--- src/rtl/mips_pkg.sv ---
// Shared constants for the MIPS fetch path: next-PC operation encodings,
// pending-redirect state type and default address/vector values.
package mips_pkg;

  localparam int          ADDR_W_DEF   = 32;
  localparam logic [31:0] RESET_PC_DEF = 32'h0000_3000;
  localparam logic [31:0] EXC_PC_DEF   = 32'h0000_4180;

  localparam logic [1:0] NPC_SEQ = 2'b00;
  localparam logic [1:0] NPC_BR  = 2'b01;
  localparam logic [1:0] NPC_J   = 2'b10;
  localparam logic [1:0] NPC_JR  = 2'b11;

  typedef enum logic {
    PEND_IDLE = 1'b0,
    PEND_HELD = 1'b1
  } pend_state_e;

endpackage

--- src/rtl/pc_target_calc.sv ---
// Combinational redirect target (branch/jump/jr) and link value for the D-stage PC.
// Zero latency; no flow control.
module pc_target_calc
  import mips_pkg::*;
#(
  parameter int ADDR_W = ADDR_W_DEF
) (
  input  logic [1:0]        op,
  input  logic [ADDR_W-1:0] pc_d,
  input  logic [15:0]       imm16,
  input  logic [25:0]       imm26,
  input  logic [ADDR_W-1:0] rs_val,
  output logic [ADDR_W-1:0] target,
  output logic [ADDR_W-1:0] pc8_d
);

  logic [ADDR_W-1:0] pc4;
  logic [ADDR_W-1:0] br_off;
  logic [ADDR_W-1:0] br_target;
  logic [ADDR_W-1:0] j_target;
  logic [ADDR_W-1:0] hi_mask;

  assign pc4     = pc_d + ADDR_W'(4);
  assign pc8_d   = pc_d + ADDR_W'(8);
  assign br_off  = {{(ADDR_W-18){imm16[15]}}, imm16, 2'b00};
  assign br_target = pc4 + br_off;

  // Mask form keeps the region bits valid even when ADDR_W is exactly 28.
  assign hi_mask  = ~ADDR_W'(28'hFFF_FFFF);
  assign j_target = (pc4 & hi_mask) | ADDR_W'({imm26, 2'b00});

  always_comb begin
    target = pc4;
    case (op)
      NPC_BR:  target = br_target;
      NPC_J:   target = j_target;
      NPC_JR:  target = rs_val;
      default: target = pc4;
    endcase
  end

endmodule

--- src/rtl/pc_sequencer.sv ---
// Fetch PC register: one-edge update on advance, exc/eret load regardless of hold,
// redirects arriving while held are parked in a pending latch and applied on the next advance.
module pc_sequencer
  import mips_pkg::*;
#(
  parameter int                ADDR_W   = ADDR_W_DEF,
  parameter logic [ADDR_W-1:0] RESET_PC = ADDR_W'(RESET_PC_DEF),
  parameter logic [ADDR_W-1:0] EXC_PC   = ADDR_W'(EXC_PC_DEF)
) (
  input  logic              clk,
  input  logic              reset,
  input  logic              stall,
  input  logic              fetch_ready,
  input  logic              redir_valid,
  input  logic [1:0]        redir_op,
  input  logic [ADDR_W-1:0] pc_d,
  input  logic [15:0]       imm16,
  input  logic [25:0]       imm26,
  input  logic [ADDR_W-1:0] rs_val,
  input  logic              exc_req,
  input  logic              eret_req,
  input  logic [ADDR_W-1:0] epc,
  output logic [ADDR_W-1:0] pc_f,
  output logic [ADDR_W-1:0] pc8_d,
  output logic              fetch_valid,
  output logic              adel_f,
  output logic              pend_valid
);

  pend_state_e       pend_state, pend_state_nxt;
  logic [ADDR_W-1:0] pend_target, pend_target_nxt;
  logic [ADDR_W-1:0] pc_nxt;
  logic [ADDR_W-1:0] redir_target;
  logic              pc_load;
  logic              advance;
  logic              redir_take;

  pc_target_calc #(.ADDR_W(ADDR_W)) u_target (
    .op     (redir_op),
    .pc_d   (pc_d),
    .imm16  (imm16),
    .imm26  (imm26),
    .rs_val (rs_val),
    .target (redir_target),
    .pc8_d  (pc8_d)
  );

  assign advance    = !stall && fetch_ready;
  assign redir_take = redir_valid && (redir_op != NPC_SEQ);
  assign pend_valid = (pend_state == PEND_HELD);

  always_ff @(posedge clk or posedge reset) begin
    if (reset) begin
      pc_f        <= RESET_PC;
      adel_f      <= 1'b0;
      fetch_valid <= 1'b0;
      pend_state  <= PEND_IDLE;
      pend_target <= '0;
    end else begin
      fetch_valid <= 1'b1;
      pend_state  <= pend_state_nxt;
      pend_target <= pend_target_nxt;
      if (pc_load) begin
        pc_f   <= pc_nxt;
        adel_f <= |pc_nxt[1:0];
      end
    end
  end

  always_comb begin
    pc_nxt          = pc_f + ADDR_W'(4);
    pc_load         = 1'b0;
    pend_state_nxt  = pend_state;
    pend_target_nxt = pend_target;
    if (exc_req) begin
      pc_nxt         = EXC_PC;
      pc_load        = 1'b1;
      pend_state_nxt = PEND_IDLE;
    end else if (eret_req) begin
      pc_nxt         = epc;
      pc_load        = 1'b1;
      pend_state_nxt = PEND_IDLE;
    end else if (advance) begin
      pc_load = 1'b1;
      // A parked redirect outranks a new one; the pipeline never issues both.
      if (pend_state == PEND_HELD) begin
        pc_nxt         = pend_target;
        pend_state_nxt = PEND_IDLE;
      end else if (redir_take) begin
        pc_nxt = redir_target;
      end
    end else if (redir_take) begin
      pend_state_nxt  = PEND_HELD;
      pend_target_nxt = redir_target;
    end
  end

endmodule

--- config.mk ---
export PLATFORM = asap7
export DESIGN_NAME = pc_sequencer
export DESIGN_NICKNAME = d
export VERILOG_FILES = /design/src/rtl/mips_pkg.sv /design/src/rtl/pc_target_calc.sv /design/src/rtl/pc_sequencer.sv
export SDC_FILE = /design/constraint.sdc
export NUM_CORES = 1
export LEC_CHECK = 0
export BUFFER_PORTS_ARGS = -buffer_cell BUFx2_ASAP7_75t_R
export CORE_UTILIZATION = 45
export CORNER = WC
export DETAILED_ROUTE_END_ITERATION = 8
export PLACE_DENSITY = 0.72
export SLEW_MARGIN = 20
export SYNTH_ARGS = -nofsm -noshare
export SYNTH_HDL_FRONTEND = slang
export SYNTH_SLANG_ARGS = --single-unit
--- constraint.sdc ---
# times in ps, capacitances in fF
create_clock -name clk -period 1367 [get_ports clk]
set_clock_uncertainty 5 [all_clocks]
set_input_delay 68.35 -clock clk [delete_from_list [all_inputs] [get_ports clk]]
set_output_delay 68.35 -clock clk [all_outputs]
set_load 2 [all_outputs]
--- asap7_excerpts/config.mk ---
# Some lines of asap7/config.mk
# The design's config.mk overrides what is set with ?=.
export DONT_USE_CELLS          = *x1p*_ASAP7* *xp*_ASAP7*
export DONT_USE_CELLS          += SDF* ICG*
export PLACE_DENSITY ?= 0.60
export MIN_ROUTING_LAYER       ?= M2
export MIN_CLK_ROUTING_LAYER   ?= M4
export MAX_ROUTING_LAYER       ?= M7
--- asap7_excerpts/tech.lef ---
# Some lines of asap7/lef/asap7_tech_1x_201209.lef
LAYER M2
  TYPE ROUTING ;
  DIRECTION HORIZONTAL ;
  WIDTH 0.018 ;
  PITCH 0.045 0.036 ;
END M2
LAYER M3
  TYPE ROUTING ;
  DIRECTION VERTICAL ;
  PITCH 0.036 ;
  WIDTH 0.018 ;
END M3
LAYER M4
  TYPE ROUTING ;
  DIRECTION HORIZONTAL ;
  PITCH 0.048 ;
  WIDTH 0.024 ;
END M4
LAYER M5
  TYPE ROUTING ;
  DIRECTION VERTICAL ;
  PITCH 0.048 ;
  WIDTH 0.024 ;
END M5
LAYER M6
  TYPE ROUTING ;
  DIRECTION HORIZONTAL ;
  PITCH 0.064 ;
  WIDTH 0.032 ;
END M6
LAYER M7
  TYPE ROUTING ;
  DIRECTION VERTICAL ;
  PITCH 0.064 ;
  WIDTH 0.032 ;
  TYPE ROUTING ;
  DIRECTION VERTICAL ;
END M7
# Some lines of asap7/lef/asap7sc7p5t_28_R_1x_220121a.lef
SITE asap7sc7p5t
  CLASS CORE ;
  SIZE 0.054 BY 0.270 ;
END asap7sc7p5t
--- asap7_excerpts/setRC.tcl ---
# Some lines of asap7/setRC.tcl
# kohm/um and fF/um, for estimates until the routed wires are extracted.
set_layer_rc -layer M2 -resistance 4.62311E-02 -capacitance 1.84542E-01
set_layer_rc -layer M3 -resistance 3.63251E-02 -capacitance 1.53955E-01
set_layer_rc -layer M4 -resistance 2.03083E-02 -capacitance 1.89434E-01
set_layer_rc -layer M5 -resistance 1.93005E-02 -capacitance 1.71593E-01
set_layer_rc -layer M6 -resistance 1.18619E-02 -capacitance 1.76146E-01
set_layer_rc -layer M7 -resistance 1.25311E-02 -capacitance 1.47030E-01
set_wire_rc -signal -resistance 3.23151E-02 -capacitance 1.73323E-01
set_wire_rc -clock -resistance 5.13971E-02 -capacitance 1.44549E-01
--- asap7_excerpts/cells.lib ---
/* An excerpt, not the whole library; the values are those that the flow read. Cells: for some kinds
   of gate, the type with the most total area after synthesis of run 1. It also covers part of the
   worst setup path after synthesis of run 1. Some of that path's arcs have their delay table, with
   only the index points near the path's slews and loads. Of an arc's conditions, only those that
   set its delay on the path are kept. Further tables are examples, with their first few index
   points only. Units and nominal conditions, the same in each file, are given once. Other cells,
   attributes and tables are omitted. */
/* asap7/lib/NLDM/asap7sc7p5t_AO_RVT_SS_nldm_211120.lib.gz */
library (asap7sc7p5t_AO_RVT_SS_nldm_211120) {
  delay_model : table_lookup;
  capacitive_load_unit (1,ff);
  leakage_power_unit : "1pW";
  time_unit : "1ps";
  voltage_unit : "1V";
  nom_temperature : 100;
  nom_voltage : 0.63;
  operating_conditions (PVT_0P63V_100C) {
    process : 1;
    temperature : 100;
    voltage : 0.63;
  }
  lu_table_template (delay_template_7x7_x1) {
    variable_1 : input_net_transition;
    variable_2 : total_output_net_capacitance;
  }
  cell (AO21x1_ASAP7_75t_R) {
    area : 0.08748;
    leakage_power () {
      value : 1595.57;
    }
    pin (Y) {
      direction : output;
      function : "(A1 * A2) + (B)";
    }
    pin (A1) {
      direction : input;
      capacitance : 0.514506;
    }
    pin (A2) {
      direction : input;
      capacitance : 0.528252;
    }
    pin (B) {
      direction : input;
      capacitance : 0.529141;
    }
  }
  cell (AO221x1_ASAP7_75t_R) {
    area : 0.1458;
    pin (Y) {
      direction : output;
      function : "(A1 * A2) + (B1 * B2) + (C)";
      timing () {
        related_pin : "C";
        timing_sense : positive_unate;
        timing_type : combinational;
        when : "(A1 * !A2 * B1 * !B2)";
        cell_fall (delay_template_7x7_x1) {
          index_1 ("10, 20, 40");
          index_2 ("0.72, 1.44");
          values ( \
            "45.744, 51.2952", \
            "47.9478, 53.4969", \
            "52.3965, 57.9364" \
          );
        }
      }
    }
    pin (A1) {
      direction : input;
      capacitance : 0.437155;
    }
    pin (A2) {
      direction : input;
      capacitance : 0.404668;
    }
    pin (B1) {
      direction : input;
      capacitance : 0.483656;
    }
    pin (B2) {
      direction : input;
      capacitance : 0.451061;
    }
    pin (C) {
      direction : input;
      capacitance : 0.447895;
    }
  }
}
/* asap7/lib/NLDM/asap7sc7p5t_INVBUF_RVT_SS_nldm_220122.lib.gz */
library (asap7sc7p5t_INVBUF_RVT_SS_nldm_211120) {
  lu_table_template (delay_template_7x7_x1) {
    variable_1 : input_net_transition;
    variable_2 : total_output_net_capacitance;
  }
  cell (INVx1_ASAP7_75t_R) {
    area : 0.04374;
    pin (Y) {
      direction : output;
      function : "!A";
      timing () {
        related_pin : "A";
        timing_sense : negative_unate;
        timing_type : combinational;
        cell_rise (delay_template_7x7_x1) {
          index_1 ("10, 20");
          index_2 ("0.72, 1.44, 2.88");
          values ( \
            "11.7055, 16.4251, 25.6911", \
            "15.21, 20.0288, 29.3156" \
          );
        }
      }
    }
    pin (A) {
      direction : input;
      capacitance : 0.578766;
    }
  }
}
/* asap7/lib/NLDM/asap7sc7p5t_OA_RVT_SS_nldm_211120.lib.gz */
library (asap7sc7p5t_OA_RVT_SS_nldm_211120) {
  lu_table_template (delay_template_7x7_x1) {
    variable_1 : input_net_transition;
    variable_2 : total_output_net_capacitance;
  }
  cell (OA21x2_ASAP7_75t_R) {
    area : 0.10206;
    pin (Y) {
      direction : output;
      function : "(A1 * B) + (A2 * B)";
      timing () {
        related_pin : "B";
        timing_sense : positive_unate;
        timing_type : combinational;
        when : "(A1 * !A2)";
        cell_rise (delay_template_7x7_x1) {
          index_1 ("10, 20");
          index_2 ("1.44, 2.88, 5.76");
          values ( \
            "32.7354, 38.5181, 48.6489", \
            "35.238, 41.0318, 51.1656" \
          );
        }
      }
    }
    pin (A1) {
      direction : input;
      capacitance : 0.513005;
    }
    pin (A2) {
      direction : input;
      capacitance : 0.542924;
    }
    pin (B) {
      direction : input;
      capacitance : 0.531608;
    }
  }
}
/* asap7/lib/NLDM/asap7sc7p5t_SEQ_RVT_SS_nldm_220123.lib */
library (asap7sc7p5t_SEQ_RVT_SS_nldm_220123) {
  lu_table_template (delay_template_7x7) {
    variable_1 : input_net_transition;
    variable_2 : total_output_net_capacitance;
  }
  power_lut_template (passive_power_template_7x1) {
    variable_1 : input_transition_time;
  }
  cell (DFFASRHQNx1_ASAP7_75t_R) {
    area : 0.37908;
    leakage_power () {
      value : 4004.39;
    }
    pin (QN) {
      direction : output;
      function : "IQN";
      timing () {
        related_pin : "CLK";
        timing_sense : non_unate;
        timing_type : rising_edge;
        cell_fall (delay_template_7x7) {
          index_1 ("5, 10");
          index_2 ("1.44, 2.88, 5.76");
          values ( \
            "89.6984, 103.894, 124.444", \
            "91.5516, 105.75, 126.286" \
          );
        }
      }
    }
    pin (CLK) {
      direction : input;
      capacitance : 0.433982;
      internal_power () {
        when : "(!D * !RESETN * !SETN * !QN)";
        rise_power (passive_power_template_7x1) {
          index_1 ("5, 10, 20");
          values ( \
            "0.212268, 0.210696, 0.208206" \
          );
        }
      }
    }
    pin (D) {
      direction : input;
      capacitance : 0.527811;
    }
    pin (RESETN) {
      direction : input;
      capacitance : 0.704025;
    }
    pin (SETN) {
      direction : input;
      capacitance : 1.02641;
    }
    ff (IQN,IQNN) {
      clear : "!SETN";
      clocked_on : "CLK";
      next_state : "!D";
      preset : "!RESETN";
    }
  }
}
/* asap7/lib/NLDM/asap7sc7p5t_SIMPLE_RVT_SS_nldm_211120.lib.gz */
library (asap7sc7p5t_SIMPLE_RVT_SS_nldm_211120) {
  lu_table_template (delay_template_7x7_x1) {
    variable_1 : input_net_transition;
    variable_2 : total_output_net_capacitance;
  }
  power_lut_template (power_template_7x7_x1) {
    variable_1 : input_transition_time;
    variable_2 : total_output_net_capacitance;
  }
  cell (AND2x2_ASAP7_75t_R) {
    area : 0.08748;
    leakage_power () {
      value : 2258.46;
    }
    pin (Y) {
      direction : output;
      function : "(A * B)";
    }
    pin (A) {
      direction : input;
      capacitance : 0.447496;
    }
    pin (B) {
      direction : input;
      capacitance : 0.490388;
    }
  }
  cell (OR3x1_ASAP7_75t_R) {
    area : 0.08748;
    pin (Y) {
      direction : output;
      function : "(A) + (B) + (C)";
      timing () {
        related_pin : "C";
        timing_sense : positive_unate;
        timing_type : combinational;
        cell_fall (delay_template_7x7_x1) {
          index_1 ("20, 40, 80");
          index_2 ("1.44, 2.88");
          values ( \
            "51.8108, 60.8392", \
            "55.4759, 64.4735", \
            "61.5917, 70.8082" \
          );
        }
      }
    }
    pin (A) {
      direction : input;
      capacitance : 0.549179;
    }
    pin (B) {
      direction : input;
      capacitance : 0.510903;
    }
    pin (C) {
      direction : input;
      capacitance : 0.511424;
    }
  }
  cell (OR4x1_ASAP7_75t_R) {
    area : 0.10206;
    pin (Y) {
      direction : output;
      function : "(A) + (B) + (C) + (D)";
      timing () {
        related_pin : "D";
        timing_sense : positive_unate;
        timing_type : combinational;
        cell_fall (delay_template_7x7_x1) {
          index_1 ("20, 40, 80");
          index_2 ("2.88, 5.76, 11.52");
          values ( \
            "76.118, 92.8381, 122.403", \
            "79.3043, 96.0238, 125.631", \
            "84.9038, 101.72, 131.353" \
          );
        }
      }
    }
    pin (A) {
      direction : input;
      capacitance : 0.553988;
    }
    pin (B) {
      direction : input;
      capacitance : 0.50988;
    }
    pin (C) {
      direction : input;
      capacitance : 0.505853;
    }
    pin (D) {
      direction : input;
      capacitance : 0.524946;
    }
  }
  cell (XNOR2x1_ASAP7_75t_R) {
    area : 0.17496;
    pin (Y) {
      direction : output;
      function : "(A * B) + (!A * !B)";
      timing () {
        related_pin : "B";
        timing_sense : positive_unate;
        timing_type : combinational;
        when : "A";
        cell_fall (delay_template_7x7_x1) {
          index_1 ("20, 40, 80");
          index_2 ("0.72, 1.44, 2.88");
          values ( \
            "31.0089, 34.7693, 41.5887", \
            "37.6758, 41.4012, 48.2223", \
            "47.159, 50.9787, 57.9874" \
          );
        }
      }
    }
    pin (A) {
      direction : input;
      capacitance : 1.3931;
    }
    pin (B) {
      direction : input;
      capacitance : 1.40192;
    }
  }
  cell (XNOR2x2_ASAP7_75t_R) {
    area : 0.16038;
    leakage_power () {
      value : 3279.96;
    }
    pin (Y) {
      direction : output;
      function : "(A * B) + (!A * !B)";
      internal_power () {
        related_pin : "B";
        when : "!A";
        rise_power (power_template_7x7_x1) {
          index_1 ("5, 10");
          index_2 ("1.44, 2.88");
          values ( \
            "0.379542, 0.384957", \
            "0.376069, 0.38137" \
          );
        }
      }
    }
    pin (A) {
      direction : input;
      capacitance : 0.902191;
    }
    pin (B) {
      direction : input;
      capacitance : 0.858791;
    }
  }
}
# After elaboration in Yosys (flattened, before gate mapping)
# Cells that the tools add are included.
# totals
regBits	67
# classes
n_addsub	4
eq_ne	3
n_mux	13
bitwise	4
n_reduce_logical	7
# op_table
cell	count
$mux W32	5
$pmux W32 S3	1
$add A32 B3 Y32 const B	2
$add A32 B32 Y32	1
$add A32 B4 Y32 const B	1
$or A32 B28 Y32	1
$mux W1	7
$eq A2 B2 Y1 const B	2
$reduce_and A4 Y1	1
$reduce_bool A4 Y1	1
$not A1 Y1	3
$eq A2 B1 Y1 const B	1
$logic_and A1 B1 Y1	2
$reduce_bool A2 Y1	1
$reduce_or A2 Y1	1
$logic_not A1 Y1	1

# Logic depth before layout (Yosys ltp)
# Gate-level depths: netlist of run 1.
# logic_depth
ltp_word	9
depth_mapped	17
depth_no_buf	14

# By module
# A second synthesis of run 1 with hierarchy kept.
# unflattened
hier_cells	1181
area_unflattened_um2	141.543
# modules_own_cells
mod	cells_each	area_per_inst_um2	n_inst	seq_area_each_um2
pc_target_calc	660	72.506	1	0.000
pc_sequencer	521	69.036	1	25.398

# Worst setup path before layout of run 1
# OpenSTA, ideal clock, no wires.
# synth_timing
path_type	reg-to-reg
startpoint	reg pc_f[4]
endpoint	reg pc_f[29]
t_arrival_ps	830.5
path_slack_ps	497.5
path_stages_with_launch	13
period_less_slack_ps	869.5
setup_time_ps	34.0
path_cell_list	DFFASRHQNx1 OR5x1 OR5x1 OR5x1 OR5x1 OR3x1 OR2x2 OR4x1 XNOR2x1 OA211x2 AO221x1 INVx1 OA21x2
# synth_between
elab_chain_len	6
# synth_rtl
element	line	text
from (decl)	pc_sequencer.sv:23	output logic [ADDR_W-1:0] pc_f,
from (signal assigned)	pc_sequencer.sv:64	pc_f <= pc_nxt;
$add A32 B3 Y32 *	pc_sequencer.sv:71	pc_nxt = pc_f + ADDR_W'(4);
$mux W32	pc_sequencer.sv:89	end else if (redir_take) begin
$mux W32	pc_sequencer.sv:86	if (pend_state == PEND_HELD) begin
$mux W32 *	pc_sequencer.sv:83	end else if (advance) begin
$mux W32 *	pc_sequencer.sv:79	end else if (eret_req) begin
$mux W32 *	pc_sequencer.sv:75	if (exc_req) begin
# Every way passes the cells marked *; elsewhere a longest branch is shown, timed or not.
# A chain may end at the register's enable or synchronous reset.

# Final worst setup path of run 1
# layout_timing
startpoint	reg pc_f[2]
endpoint	reg pc_f[29]
# Same word-level chain as after synthesis.

# Use of the excerpt's cells after synthesis of run 1
# synth_cells_by_type
cell	count	total_area_um2
DFFASRHQNx1	67	25.398
XNOR2x2	84	13.472
AO21x1	102	8.923
AND2x2	80	6.998
AO221x1	33	4.811
OA21x2	47	4.797
INVx1	89	3.893
OR3x1	36	3.149
OR4x1	14	1.429
XNOR2x1	2	0.350
types not in the excerpt (30)	540	58.874
all cells	1094	132.095

# Slew, load and delay along the worst setup path after synthesis of run 1
# OpenSTA, ideal clock, no wires.
# synth_launch
path_type	reg-to-reg
launch_clock_arrival_ps	0.0
# synth_path_arcs
cell	pins	edge_in_out	input_slew_ps	fanout	load_cap_fF	arc_delay_ps
DFFASRHQNx1	CLK to QN	rise to fall	0.0	5	3.09	103.5
OR5x1	C to Y	fall to fall	62.0	4	2.63	93.4
OR5x1	E to Y	fall to fall	46.7	5	2.71	94.6
OR5x1	C to Y	fall to fall	47.4	3	1.73	84.1
OR5x1	E to Y	fall to fall	37.4	3	2.16	89.1
OR3x1	C to Y	fall to fall	41.9	3	2.15	60.2
OR2x2	B to Y	fall to fall	34.2	3	2.25	46.2
OR4x1	D to Y	fall to fall	22.7	4	3.29	78.9
XNOR2x1	B to Y	fall to fall	48.3	2	0.91	40.6
OA211x2	A2 to Y	fall to fall	25.6	1	0.45	49.9
AO221x1	C to Y	fall to fall	19.4	1	0.58	46.7
INVx1	A to Y	fall to rise	18.0	1	0.53	13.3
OA21x2	B to Y	rise to rise	14.1	1	0.53	30.1
# synth_path_end
t_arrival_ps	830.5
required_time_ps	1328.0
path_slack_ps	497.5

==> results.md, run 1 <==
Outcome:
- The run finished with clean final reports.

CTS:
- The number of gates resized after CTS was 0.
- The number of buffers created by CTS is 9.
- The number of H-tree levels is 3.
- The clock root buffer is BUFx4_ASAP7_75t_R.
- The count of clock tree sinks is 67.
- TritonCTS built the clock tree.
- In this run the post-CTS setup repair buffer count came out at 0.
- After clock tree synthesis, the flow added hold-fix buffers numbering 1.
- The later pin in the worst-skew pair is clocked with a latency of a little over 90 ps.
- The maximum number of buffers from clock root to sink is 2.
- After clock tree synthesis, the clock-pin slew on the worst setup and hold paths is 32 ps.

Yosys:
- The synthesized netlist contains 40 unique library cells.
- The cell area after synthesis is 132 um2.
- For this run, the number of Yosys warnings is 1.
- The proportion of register bits with asynchronous set or reset after synthesis is 100%.
- The synthesized design contains between 60 and 70 register bits.
- The post-synthesis sequential area ratio is 19.2%.
- In this run the mean area of a mapped cell was ~0.12 um2.
- The primary flip-flop cell chosen by synthesis mapping is DFFASRHQNx1_ASAP7_75t_R.
- The synthesized instance count is 1,094.

Timing:
- Timing would allow up to 1.08 GHz.
- The number of failing hold endpoints at the final stage is 0.
- In the final timing run, aggregate negative setup slack is 0 ps.
- The worst slew margin relative to its limit is about a quarter.
- Setup violations remaining at the end of the flow were counted as 0.
- At the pin with the least slew margin, the transition time is about 240 ps.
- The share of the cycle needed by the critical path after routing is 67.5%.
- After layout, the minimum clock period comes to between 900 and 1000 ps.
- Setup repair after global routing left no endpoint under its margin.
- The number of slew-limit violations in the final report is 0.
- The worst hold margin is 2.54 ps.

Final layout:
- The number of diodes is 0.
- The filler cells instantiated in the layout total 1,644.
- At the end of the flow, the number of nets in the layout was 1,468.
- The fraction of final layout cells with drive strength greater than 1 is 44.4%.
- The final cell utilization of the core is a little over half.
- The area growth from synthesis to layout is 14.7%.

Power:
- IR analysis of the VDD net gives a maximum drop of 0.000487 V.
- The power per cell area is 1130 nW/um2.
- The overall power consumption is 0.171 mW.
- For this design the static power due to leakage is 1510 nW.

Detailed routing:
- The total wire length is around 3600 um.
- The number of vias after detailed routing is between 10,000 and 15,000.
- The count of antenna-violating nets left after detailed routing is 0.
- For this run, the detailed router's first-pass iteration total came to 4.
- Dividing the detail-routed wire length by the instance count gives 2.46 um.
- In the routed design, unresolved DRC markers number 0.
- After the first detailed-routing iteration, the DRC count stood at 372.
- After detailed routing, the number of vias per cell comes to 7.93.

Critical path:
- The critical path's slowest cell is DFFASRHQNx1_ASAP7_75t_R.
- The worst setup path is captured at a flip-flop.
- The highest net fanout along the worst path is 6.
- Walking the worst path, the cells encountered are OR5x1, OR5x1, OR5x1, OR5x1, OR3x1, OR2x2, OR4x1, XNOR2x1, OA211x2, AO221x1, INVx1, OA21x2.
- By instance count, the cell type seen most on the critical path is OR5x1_ASAP7_75t_R.
- The longest individual stage delay on the worst path is 124 ps.
- The required time at the endpoint of the critical path is 1426 ps.
- STA classifies the critical path startpoint as a flip-flop.
- At the worst endpoint, the arrival time is 981 ps.
- The critical path class is reg -> reg.

Floorplanning:
- The total area inside the core boundary comes to 290 um2.
- The chip width is 19.1 um.
- roughly 210 I/O pins were placed.
- The initial cell density of the core is 45.5%.
- The floorplan step set the die height to 19.1 um.
- Row generation in the floorplan step produced 63 rows.
- The full die area is 366 um2.

Job:
- The number of maximum-capacitance violations is 0.

Global routing:
- The total global routing overflow is 0.
- Entering global routing, the biggest net connects 43 pins.
- The via count of the first global-routing pass is 10,323.
- In the global route stage, overall resource usage came out at roughly 11%.
- The global-route wire length before repair is roughly 5400 um.

Placed design:
- The placer's final routability congestion estimate is 0.612.
- The number of I/O port buffers is 213.
- The sum of net half-perimeters after detailed placement is 2870 um.

Hold path:
- The classification of the worst-slack hold path is in -> reg.
## final timing paths
check	end	slack, ps	cells past startpoint	start
worst max register to register	pc_f[29]	444	12	pc_f[2]
worst min register to register	pend_target[2]	82	1	pend_target[2]
worst max-delay path	pc_f[29]	444	12	pc_f[2]
min in group asynchronous	fetch_valid	9	2	reset
worst min-delay path	pc_f[0]	3	3	epc[0]
max in group asynchronous	pc_f[21]	1138	3	reset
## per-layer routing
| layer | vias up | wire [um] | track usage [%] |
|---|---|---|---|
| M5 | 2 | 161 | 3.36 |
| M2 | 6204 | 1330 | 27.6 |
| M6 | 2 | 0 | 0 |
| M4 | 137 | 450 | 3.01 |
| M3 | 830 | 1620 | 22.1 |
| M7 | - | 5 | 0.155 |
| M1 | 4309 | - | - |
## metrics by stage
| step | area, um2 | std cells | worst slack, ps |
|---|---|---|---|
| 4_1_cts | 151 | 1445 | 451 |
| 2_1_floorplan | 135 | 1161 | 498 |
| 5_1_grt | 152 | 1449 | 424 |
| 3_5_place_dp | 149 | 1430 | 453 |
| 6_report | 152 | 1449 | 444 |
| 3_3_place_gp | 149 | 1430 | 462 |
## sequential cells by signal (all words and copies together) (netlist names)
signal       cells
adel_f           1
fetch_valid      1
pc_f            32
pend_target     32
pend_valid       1
## power by group
group | switching, mW | total [mW] | internal (mW)
combinational | 0.0404 | 0.0846 | 0.0428
sequential | 0.00626 | 0.0536 | 0.0472
clock | 0.0156 | 0.0333 | 0.0176
total | 0.0623 | 0.171 | 0.108
## worst max-delay path, delay by kind of cell (launching register included)
family / cells / cell delay [ps]
flip-flops: 1 / 124
AO/OA/AOI/OAI: 3 / 131
AND/OR/NAND/NOR: 7 / 572
XOR/XNOR: 1 / 44
buffers and inverters: 1 / 15
## kinds of logic (layout without fill, tap and decap cells)
group | Yosys count | count (layout) | share of synthesized area, %
simple gates | 382 | 382 | 26.8
fa+ha+maj | 10 | 10 | 1.05
buf+inv | 167 | 329 | 7.25
other cells | 1 | 68 | 0.0331
flops | 67 | 67 | 19.2
xor+xnor | 125 | 125 | 15.2
compound gates | 342 | 342 | 30.4
## layout make-up
| cell class | count | area (um2) | share of cell area (%) |
|---|---|---|---|
| Clock buffer | 13 | 1.65 | 1.09 |
| Timing Repair Buffer | 226 | 16.8 | 11.1 |
| Inverter | 89 | 3.92 | 2.59 |
| Tie cell | 68 | 2.97 | 1.96 |
| Clock inverter | 1 | 0.0729 | 0.0481 |
| Multi-Input combinational cell | 859 | 97.1 | 64.1 |
| Sequential cell | 67 | 25.4 | 16.8 |
| Tap cell | 126 | 3.67 | 2.42 |
## Yosys cell counts (3+ instances only)
cell	instances	area (um2)
AO21x1_ASAP7_75t_R	102	8.92
INVx1_ASAP7_75t_R	89	3.89
XNOR2x2_ASAP7_75t_R	84	13.5
AND2x2_ASAP7_75t_R	80	7.00
BUFx2_ASAP7_75t_R	78	5.69
DFFASRHQNx1_ASAP7_75t_R	67	25.4
AND3x1_ASAP7_75t_R	65	5.69
NAND2x1_ASAP7_75t_R	62	5.42
OA21x2_ASAP7_75t_R	47	4.80
XOR2x2_ASAP7_75t_R	39	6.25
AOI21x1_ASAP7_75t_R	36	4.20
OR3x1_ASAP7_75t_R	36	3.15
AO221x1_ASAP7_75t_R	33	4.81
OA211x2_ASAP7_75t_R	33	3.85
OR2x2_ASAP7_75t_R	32	2.80
NOR2x1_ASAP7_75t_R	31	2.71
AND4x1_ASAP7_75t_R	30	3.06
AO22x1_ASAP7_75t_R	18	2.36
AND5x1_ASAP7_75t_R	17	1.98
OAI21x1_ASAP7_75t_R	17	1.98
OR4x1_ASAP7_75t_R	14	1.43
AO32x1_ASAP7_75t_R	10	1.17
AOI22x1_ASAP7_75t_R	10	1.46
MAJx2_ASAP7_75t_R	9	1.18
NAND3x1_ASAP7_75t_R	7	1.12
AOI211x1_ASAP7_75t_R	6	1.05
OAI22x1_ASAP7_75t_R	6	0.875
AO31x2_ASAP7_75t_R	5	1.17
OR5x1_ASAP7_75t_R	5	0.583
OA222x2_ASAP7_75t_R	4	0.700
OA22x2_ASAP7_75t_R	4	0.583
AO211x2_ASAP7_75t_R	3	0.700
NOR3x1_ASAP7_75t_R	3	0.481
OA31x2_ASAP7_75t_R	3	0.656
## layout by cell type, fill, tap and decap left out, types with 3 or more instances in the layout
master / count
AND2x2_ASAP7_75t_R: 80
AND3x1_ASAP7_75t_R: 65
AND4x1_ASAP7_75t_R: 30
AND5x1_ASAP7_75t_R: 17
AO211x2_ASAP7_75t_R: 3
AO21x1_ASAP7_75t_R: 102
AO221x1_ASAP7_75t_R: 33
AO22x1_ASAP7_75t_R: 18
AO31x2_ASAP7_75t_R: 5
AO32x1_ASAP7_75t_R: 10
AOI211x1_ASAP7_75t_R: 6
AOI21x1_ASAP7_75t_R: 36
AOI22x1_ASAP7_75t_R: 10
BUFx2_ASAP7_75t_R: 222
BUFx4_ASAP7_75t_R: 9
BUFx8_ASAP7_75t_R: 3
DFFASRHQNx1_ASAP7_75t_R: 67
INVx1_ASAP7_75t_R: 88
MAJx2_ASAP7_75t_R: 9
NAND2x1_ASAP7_75t_R: 62
NAND3x1_ASAP7_75t_R: 7
NOR2x1_ASAP7_75t_R: 31
NOR3x1_ASAP7_75t_R: 3
OA211x2_ASAP7_75t_R: 33
OA21x2_ASAP7_75t_R: 47
OA222x2_ASAP7_75t_R: 4
OA22x2_ASAP7_75t_R: 4
OA31x2_ASAP7_75t_R: 3
OAI21x1_ASAP7_75t_R: 17
OAI22x1_ASAP7_75t_R: 6
OR2x2_ASAP7_75t_R: 32
OR3x1_ASAP7_75t_R: 36
OR4x1_ASAP7_75t_R: 14
OR5x1_ASAP7_75t_R: 5
TIEHIx1_ASAP7_75t_R: 68
XNOR2x2_ASAP7_75t_R: 84
XOR2x2_ASAP7_75t_R: 39
No activity file was read; power rests on OpenSTA's default activity.
==> inputs of run 2 (changes only) <==
Settings changed: PLACE_DENSITY 0.72 to 0.74.
Clock period 1367 ps to 800 ps, I/O delays scaled along.
==> results.md, run 2 (same netlist as run 1, synthesis figures left out) <==
Critical path:
- In this run the worst path has a maximum fanout of 4.
- The number of buffer and inverter instances along the worst setup path is 1.
- The required time at the endpoint of the critical path is 857 ps.
- STA classifies the critical path startpoint as a flip-flop.
- The arrival time reported for the critical path endpoint is roughly 850 ps.
- By startpoint and endpoint, the worst setup path is classified as reg -> reg.
- On the worst path, the slowest cell contributes a delay of 97 ps.
- The most numerous cell type found on the critical path is OR5x1_ASAP7_75t_R.
- The sort of element at the end of the critical path is a flip-flop.
- Broken down by cell family, the worst path's largest delay share belongs to simple AND/OR/NAND/NOR gates.
- The signal on the critical path passes through OR5x1, OR5x1, OR5x1, OR5x1, OR3x1, OR2x2, OR4x1, XNOR2x1, OA211x2, AO221x1, INVx1, OA21x2.
- The slowest stage of the critical path is the DFFASRHQNx1_ASAP7_75t_R cell.

Placed design:
- Port buffering added between 200 and 250 buffers.
- After legalization and detailed placement, the total HPWL measured a little under 3000 um.
- The cell total after placement is 1,463.
- The placer's final routability congestion estimate is 0.616.

Detailed routing:
- The count of antenna-violating nets left after detailed routing is 0.
- The total wire length is 3600 um.
- The mean routed wirelength per cell is 2.39 um.
- The detailed router placed 11,838 vias in this run.
- Before antenna repair, the detailed router went through 4 iterations.
- The number of vias per cell is 7.85.
- In this run, the number of DRC markers left after iteration 0 of detailed routing was 377.
- The post-route DRC violation count is 0.

Global routing:
- Global routing used a little under a quarter of the available M3 tracks.
- The most used routing layer in global routing is M2.
- Global routing used under 10% of the available M4 tracks.
- The via count of the first global-routing pass is 10,835.
- In the global route stage, overall resource usage came out at 11.7%.
- In the global route stage, M2 resource usage came out at 27.2%.
- The total global routing overflow is 0.
- The first global-routing pass estimated 5530 um of wire.
- Entering global routing, the biggest net connects 42 pins.

Final layout:
- Relative to the synthesized area, the layout overhead comes to 17.9%.
- Cells with a size suffix above 1 make up between 40% and 50% of the layout.
- The number of diodes is 0.
- The net count of the finished layout is 1,525.
- Once layout is complete, the cells apart from fillers number 1,508.
- The filler cells instantiated in the layout total 1,654.
- The multi-input gate area in the final layout is slightly below 100 um2.
- The register area is approximately 25 um2.
- Leaving out fill and tap cells, the most frequent cell in the layout is BUFx2_ASAP7_75t_R.
- The top cell types in the final layout, fill and taps aside, are BUFx2_ASAP7_75t_R (280), AO21x1_ASAP7_75t_R (102), INVx1_ASAP7_75t_R (87).
- In the final layout, the registers with the most flip-flops are pc_f: 32 flops, pend_target: 32 flops.
- The final cell utilization of the core is 53.7%.

Power:
- In this run the static leakage power is 1590 nW.
- The power per cell area is 1900 nW/um2.
- IR analysis of the VDD net gives a maximum drop of approximately 0.00073 V.
- Summing internal, switching and leakage power gives 0.295 mW.

Floorplanning:
- The chip width is 19.1 um.
- The floorplan step set the die height to between 15 and 20 um.
- The initial cell density of the core is 45.5%.
- The full die area is 366 um2.
- The floorplan has 63 rows.
- During I/O placement, the number of pins put on the boundary was 214.
- The core region is 290 um2.

Timing:
- Setup violations remaining at the end of the flow were counted as 0.
- The final period demand of the worst path is 796 ps.
- Setup repair after global routing could not meet its margin everywhere.
- The number of failing hold endpoints at the final stage is 0.
- Of the available clock period, the critical path in the final layout requires 99.4%.
- Final hold analysis gives a worst-case slack of ~2.0 ps.
- Static timing analysis puts the maximum clock frequency at 1.26 GHz.
- For the pin with the worst max-slew slack, the measured transition is 223 ps.
- The number of slew-limit violations in the final report is 0.
- The worst slew margin relative to its limit is between 30% and 40%.

CTS:
- In this run the clock root is driven by a BUFx4_ASAP7_75t_R.
- The H-tree generated during clock tree synthesis spans 3 levels.
- The count of clock tree sinks is 67.
- The count of instances resized after the clock tree is built is 0.
- Clock tree synthesis inserted a total of 9 buffers.
- Clock-pin slew was measured on the worst setup and hold paths at 35 ps.
- TritonCTS built the clock tree.
- The maximum number of buffers from clock root to sink is 2.
- For the worst-skew pair, the clock arrives at the later sink with an insertion delay of 92 ps.

Outcome:
- The run finished with clean final reports.

Hold path:
- The classification of the worst-slack hold path is in -> async.

Job:
- The tool flagged a number of max-cap violations equal to 0.
[run 2: cell count changes in the layout (fill, tap and decap cells not counted), sizes merged]
cell / before / now
BUF: 239 / 296
INV: 90 / 92
[run 2: repair_timing]
action,CTS,global route
hold endpoints to repair,49,0
endpoints found under the setup margin,1,1
pin swaps,0,1
hold buffers,24,0
setup buffers,1,2
[run 2: worst reg2reg max path, stage delays in order, from the launching register on]
cell	delay (ps)
DFFASRHQNx1_ASAP7_75t_R	97
OR5x1_ASAP7_75t_R	83
OR5x1_ASAP7_75t_R	69
OR5x1_ASAP7_75t_R	82
OR5x1_ASAP7_75t_R	71
OR3x1_ASAP7_75t_R	53
OR2x2_ASAP7_75t_R	41
OR4x1_ASAP7_75t_R	72
XNOR2x1_ASAP7_75t_R	44
OA211x2_ASAP7_75t_R	53
AO221x1_ASAP7_75t_R	49
INVx1_ASAP7_75t_R	17
OA21x2_ASAP7_75t_R	32
[run 2: report_power, final]
part / leakage (nW) / internal [mW] / switching, mW
registers: 160 / 0.0805 / 0.0102
logic: 1400 / 0.0756 / 0.0705
clock network: 30.2 / 0.0287 / 0.0282
total: 1590 / 0.185 / 0.109
[run 2: final cells by class]
cell class | count | share of cell area [%]
Timing Repair Buffer | 283 | 13.4
Tap cell | 126 | 2.36
Clock buffer | 13 | 0.992
Inverter | 89 | 2.53
Tie cell | 68 | 1.91
Clock inverter | 3 | 0.150
Sequential cell | 67 | 16.3
Multi-Input combinational cell | 859 | 62.3
[run 2: path summary, 6_finish.rpt]
kind | startpoint | endpoint | slack, ps | cells past startpoint
min in group clk | epc[25] | pc_f[25] | 3 | 4
worst max-delay path | pc_f[5] | pc_f[29] | 4 | 12
worst max register to register | pc_f[5] | pc_f[29] | 4 | 12
max in group asynchronous | reset | pend_target[12] | 568 | 6
worst min-delay path | reset | pc_f[20] | 2 | 3
worst min register to register | pend_target[2] | pend_target[2] | 83 | 1
[run 2: stage by stage]
step                      setup TNS [ps]  worst slack [ps]  area [um2]
after floorplan                    -88.6             -48.4         135
after global placement                 0              13.2         152
after detailed placement               0              7.23         152
after CTS                              0              3.69         155
after global routing               -8.56             -8.56         156
final                                  0              4.44         156
[run 2: metal layers]
metal | up-vias | routed length [um]
M1 | 4424 | -
M2 | 6376 | 1310
M3 | 894 | 1670
M4 | 144 | 455
M5 | 0 | 168
M6 | 0 | 0
M7 | - | 0
==> inputs of run 3 (changes only) <==
Settings changed: ABC_AREA set to 1, PLACE_DENSITY 0.74 to 0.71.
==> results.md, run 3 <==
Placed design:
- The number of I/O port buffers is 213.
- The sum of net half-perimeters after detailed placement is 3230 um.
- The placer's final routability congestion estimate is roughly 0.56.

CTS:
- After clock tree synthesis, the clock-pin slew on the worst setup and hold paths is 33 ps.
- The number of buffers added for setup after CTS is 0.
- The number of clock buffers added by TritonCTS is 9.
- The clock root buffer is BUFx4_ASAP7_75t_R.
- The number of H-tree levels is 3.
- For the worst-skew pair, the clock arrives at the later sink with an insertion delay of about 91 ps.
- The maximum number of buffers from clock root to sink is 2.
- CTS saw 67 sinks.
- TritonCTS built the clock tree.

Final layout:
- In the final layout, the registers with the most flip-flops are pc_f: 32 flops, pend_target: 32 flops.
- The final-stage net count is 1,744.
- The final cell utilization of the core is 53.0%.
- The fraction of final layout cells with drive strength greater than 1 is a little under a third.
- The commonest non-fill, non-tap cell in the layout is BUFx2_ASAP7_75t_R.
- The repair_antennas step left the layout with diodes totalling 0.
- After filler insertion, the fill cell instance count of the layout stands at approximately 1,800.
- The area growth from synthesis to layout is 15.8%.
- In the layout the commonest cells are BUFx2_ASAP7_75t_R (266), INVx1_ASAP7_75t_R (194), NOR2x1_ASAP7_75t_R (159).

Power:
- The internal power summed over all cells is 0.181 mW.
- The proportion of power drawn by combinational gates is 51.6%.
- The reported net switching power is 0.126 mW.
- The clock network is responsible for 19.4% of the overall power.
- The power per cell area is between 1500 and 2000 nW/um2.
- In this run, flip-flops and latches consume 29.0% of the power.
- In this run the static leakage power is 1590 nW.
- The largest voltage drop on the vdd net is 0.00108 V.
- Of the total power, the share spent switching nets is 40.7%.

Detailed routing:
- The post-route DRC violation count is 0.
- For this block, the initial DRC count from the detailed router was 200.
- The number of search-and-repair iterations in the first detailed-routing pass is 4.
- In this run the remaining antenna-violating nets after routing total 0.
- The total wire length is 3790 um.
- The number of vias per cell is 7.14.
- The routed layout has 12,374 vias.
- After detailed routing, the average wire length per cell comes to 2.19 um.

Global routing:
- The maximum number of pins on one net before global-route repair is 39.
- The total global routing overflow is 0.
- The global-route wire length before repair is 5890 um.
- The via count of the first global-routing pass is 11,172.
- The total track usage is about 11%.

Timing:
- Setup repair after global routing left no endpoint under its margin.
- For the final routed database, the setup TNS stands at 0 ps.
- The final period demand of the worst path is 768 ps.
- The worst slew margin relative to its limit is 28.4%.
- The worst-margin pin slew is ~230 ps.
- The number of failing hold endpoints at the final stage was 0.
- The number of slew-limit violations in the final report is 0.
- The share of the cycle needed by the critical path after routing is 96.0%.
- Setup violations remaining at the end of the flow were counted as 0.
- The maximum clock frequency is 1.30 GHz.

Critical path:
- At the worst endpoint, the arrival time is between 800 and 900 ps.
- In this run the worst path has a maximum fanout of 5.
- The longest individual stage delay on the worst path is between 100 and 150 ps.
- The critical path's slowest cell is DFFASRHQNx1_ASAP7_75t_R.
- The sort of element at the end of the critical path is a flip-flop.
- The critical path goes through INVx1, NAND2x1, NOR2x1, NAND2x1, NOR2x1, AND3x1, NAND2x1, NOR2x1, AND2x2, NAND2x1, OR2x2, NOR2x1, XOR2x2, AOI21x1, AOI21x1, OAI21x1, AOI21x1, BUFx2.
- At the worst endpoint, the required time is 856 ps.
- The critical path class is reg -> reg.
- The kind of launch point of the worst setup path is a flip-flop.

Yosys:
- The proportion of register bits with asynchronous set or reset after synthesis is 100%.
- The library cell with the highest instance count after synthesis is INVx1_ASAP7_75t_R.
- The primary flip-flop cell chosen by synthesis mapping is DFFASRHQNx1_ASAP7_75t_R.
- Yosys attributes the largest share of cell area to DFFASRHQNx1_ASAP7_75t_R (17%), NOR2x1_ASAP7_75t_R (9.5%), AOI21x1_ASAP7_75t_R (9.1%).
- The post-synthesis register bit count is 67.
- The number of unique standard cell types used by synthesis is 44.
- The mean cell area of the mapped netlist is 0.113 um2.
- In this run the cell area of the synthesized design comes to 147 um2.
- The area share of the leading cell type in the synthesized netlist is 17.3%.
- Synthesis produced a netlist whose cell count is roughly 1,300.
- The warning count from the yosys run is 1.
- By count the netlist is led by INVx1_ASAP7_75t_R (195), NOR2x1_ASAP7_75t_R (159), NAND2x1_ASAP7_75t_R (152).
- The cell type with the highest aggregate area in the netlist is DFFASRHQNx1_ASAP7_75t_R.
- The post-synthesis sequential area ratio is 17.3%.

Floorplanning:
- The count of pins on the block boundary is around 210.
- In this run the core area contains 66 standard-cell rows.
- The chip width is about 20 um.
- The floorplan step defined a die boundary enclosing 403 um2.
- The height of the die is 20.1 um.
- Once the floorplan was initialized, standard cells occupied 45.7% of the core.
- After floorplanning, the core was sized to cover 321 um2.

Outcome:
- The run finished with clean final reports.

Hold path:
- The classification of the worst-slack hold path is in -> reg.

Job:
- Max-cap violations in this run came to 0.
## run 3: changes by cell type after synthesis, sizes merged, moves of 28 or more
cell,previous run,this run
NAND2,62,165
OA211,33,5
AOI21,36,115
AND3,65,25
INV,89,201
OR2,32,3
XNOR2,86,3
OAI21,17,105
NOR2,31,169
AND2,80,50
AND4,30,1
## run 3: cell families (layout without fill, tap and decap cells)
family,after synthesis,after routing,synth area share (%)
AND/OR/NAND/NOR,480,480,32.0
adder cells (fa/ha/maj),5,5,0.496
buffers and inverters,253,481,9.26
XOR/XNOR,69,69,7.53
flip-flops,67,67,17.3
other,1,68,0.0298
AO/OA/AOI/OAI,430,430,33.4
## run 3: layout make-up
type                    instances  area [um2]  share of cell area (%)
multi-input cells             984         108                    63.4
flip-flops and latches         67        25.4                    14.9
repair buffers                265        19.3                    11.4
inverters                     201        8.91                    5.23
well taps                     132        3.85                    2.26
tie cells                      68        2.97                    1.75
clock buffers                  15        1.85                    1.09
## run 3: layer usage
metal | share of wire, % | track usage [%] | wire length, um | vias up
M7 | 0 | 0 | 0 | -
M6 | 0 | 0 | 0 | 0
M5 | 4.3 | 3.23 | 164 | 0
M4 | 11 | 2.93 | 430 | 110
M3 | 45 | 20.9 | 1720 | 783
M2 | 39 | 28.2 | 1480 | 6670
M1 | - | - | - | 4811
## run 3: worst paths after layout
path	end	cells past startpoint	slack, ps	start
setup / recovery	pc_f[29]	18	32	pc_f[2]
hold / removal	pend_target[0]	4	1	rs_val[0]
setup reg to reg	pc_f[29]	18	32	pc_f[2]
hold reg to reg	pc_f[11]	1	79	pc_f[11]
max in group asynchronous	pend_target[15]	4	594	reset
min in group asynchronous	pc_f[0]	3	5	reset
## run 3: critical path, delay by kind of cell (launching register included)
family / cells / cell delay (ps)
and+or+nand+nor: 11 / 429
AOI/OAI and AO/OA: 4 / 84
buffers and inverters: 2 / 60
xor gates and xnor gates: 1 / 57
DFF: 1 / 100
## run 3: power groups by stage
stage	combinational, mW	sequential, mW	clock (mW)
4_1_cts	0.159	0.0894	0.0599
5_1_grt	0.168	0.0903	0.0628
3_5_place_dp	0.156	0.0910	0
6_report	0.159	0.0895	0.0598
3_3_place_gp	0.155	0.0909	0
2_1_floorplan	0.125	0.0898	0
## run 3: repair_timing
item	4_1_cts	5_1_grt
hold buffers	31	6
resized for setup	0	0
endpoints found under the hold margin	58	6
## run 3: per-stage QoR
stage	cells	worst slack, ps	power, mW	hold WS (ps)	cell area [um2]
final	1732	31.7	0.309	1.00	170
after global routing	1732	4.38	0.321	0.363	170
after CTS	1726	37.5	0.308	0.523	170
after detailed placement	1680	31.0	0.247	74.3	166
after global placement	1680	44.2	0.246	74.0	166
after floorplan	1372	108	0.215	44.1	150
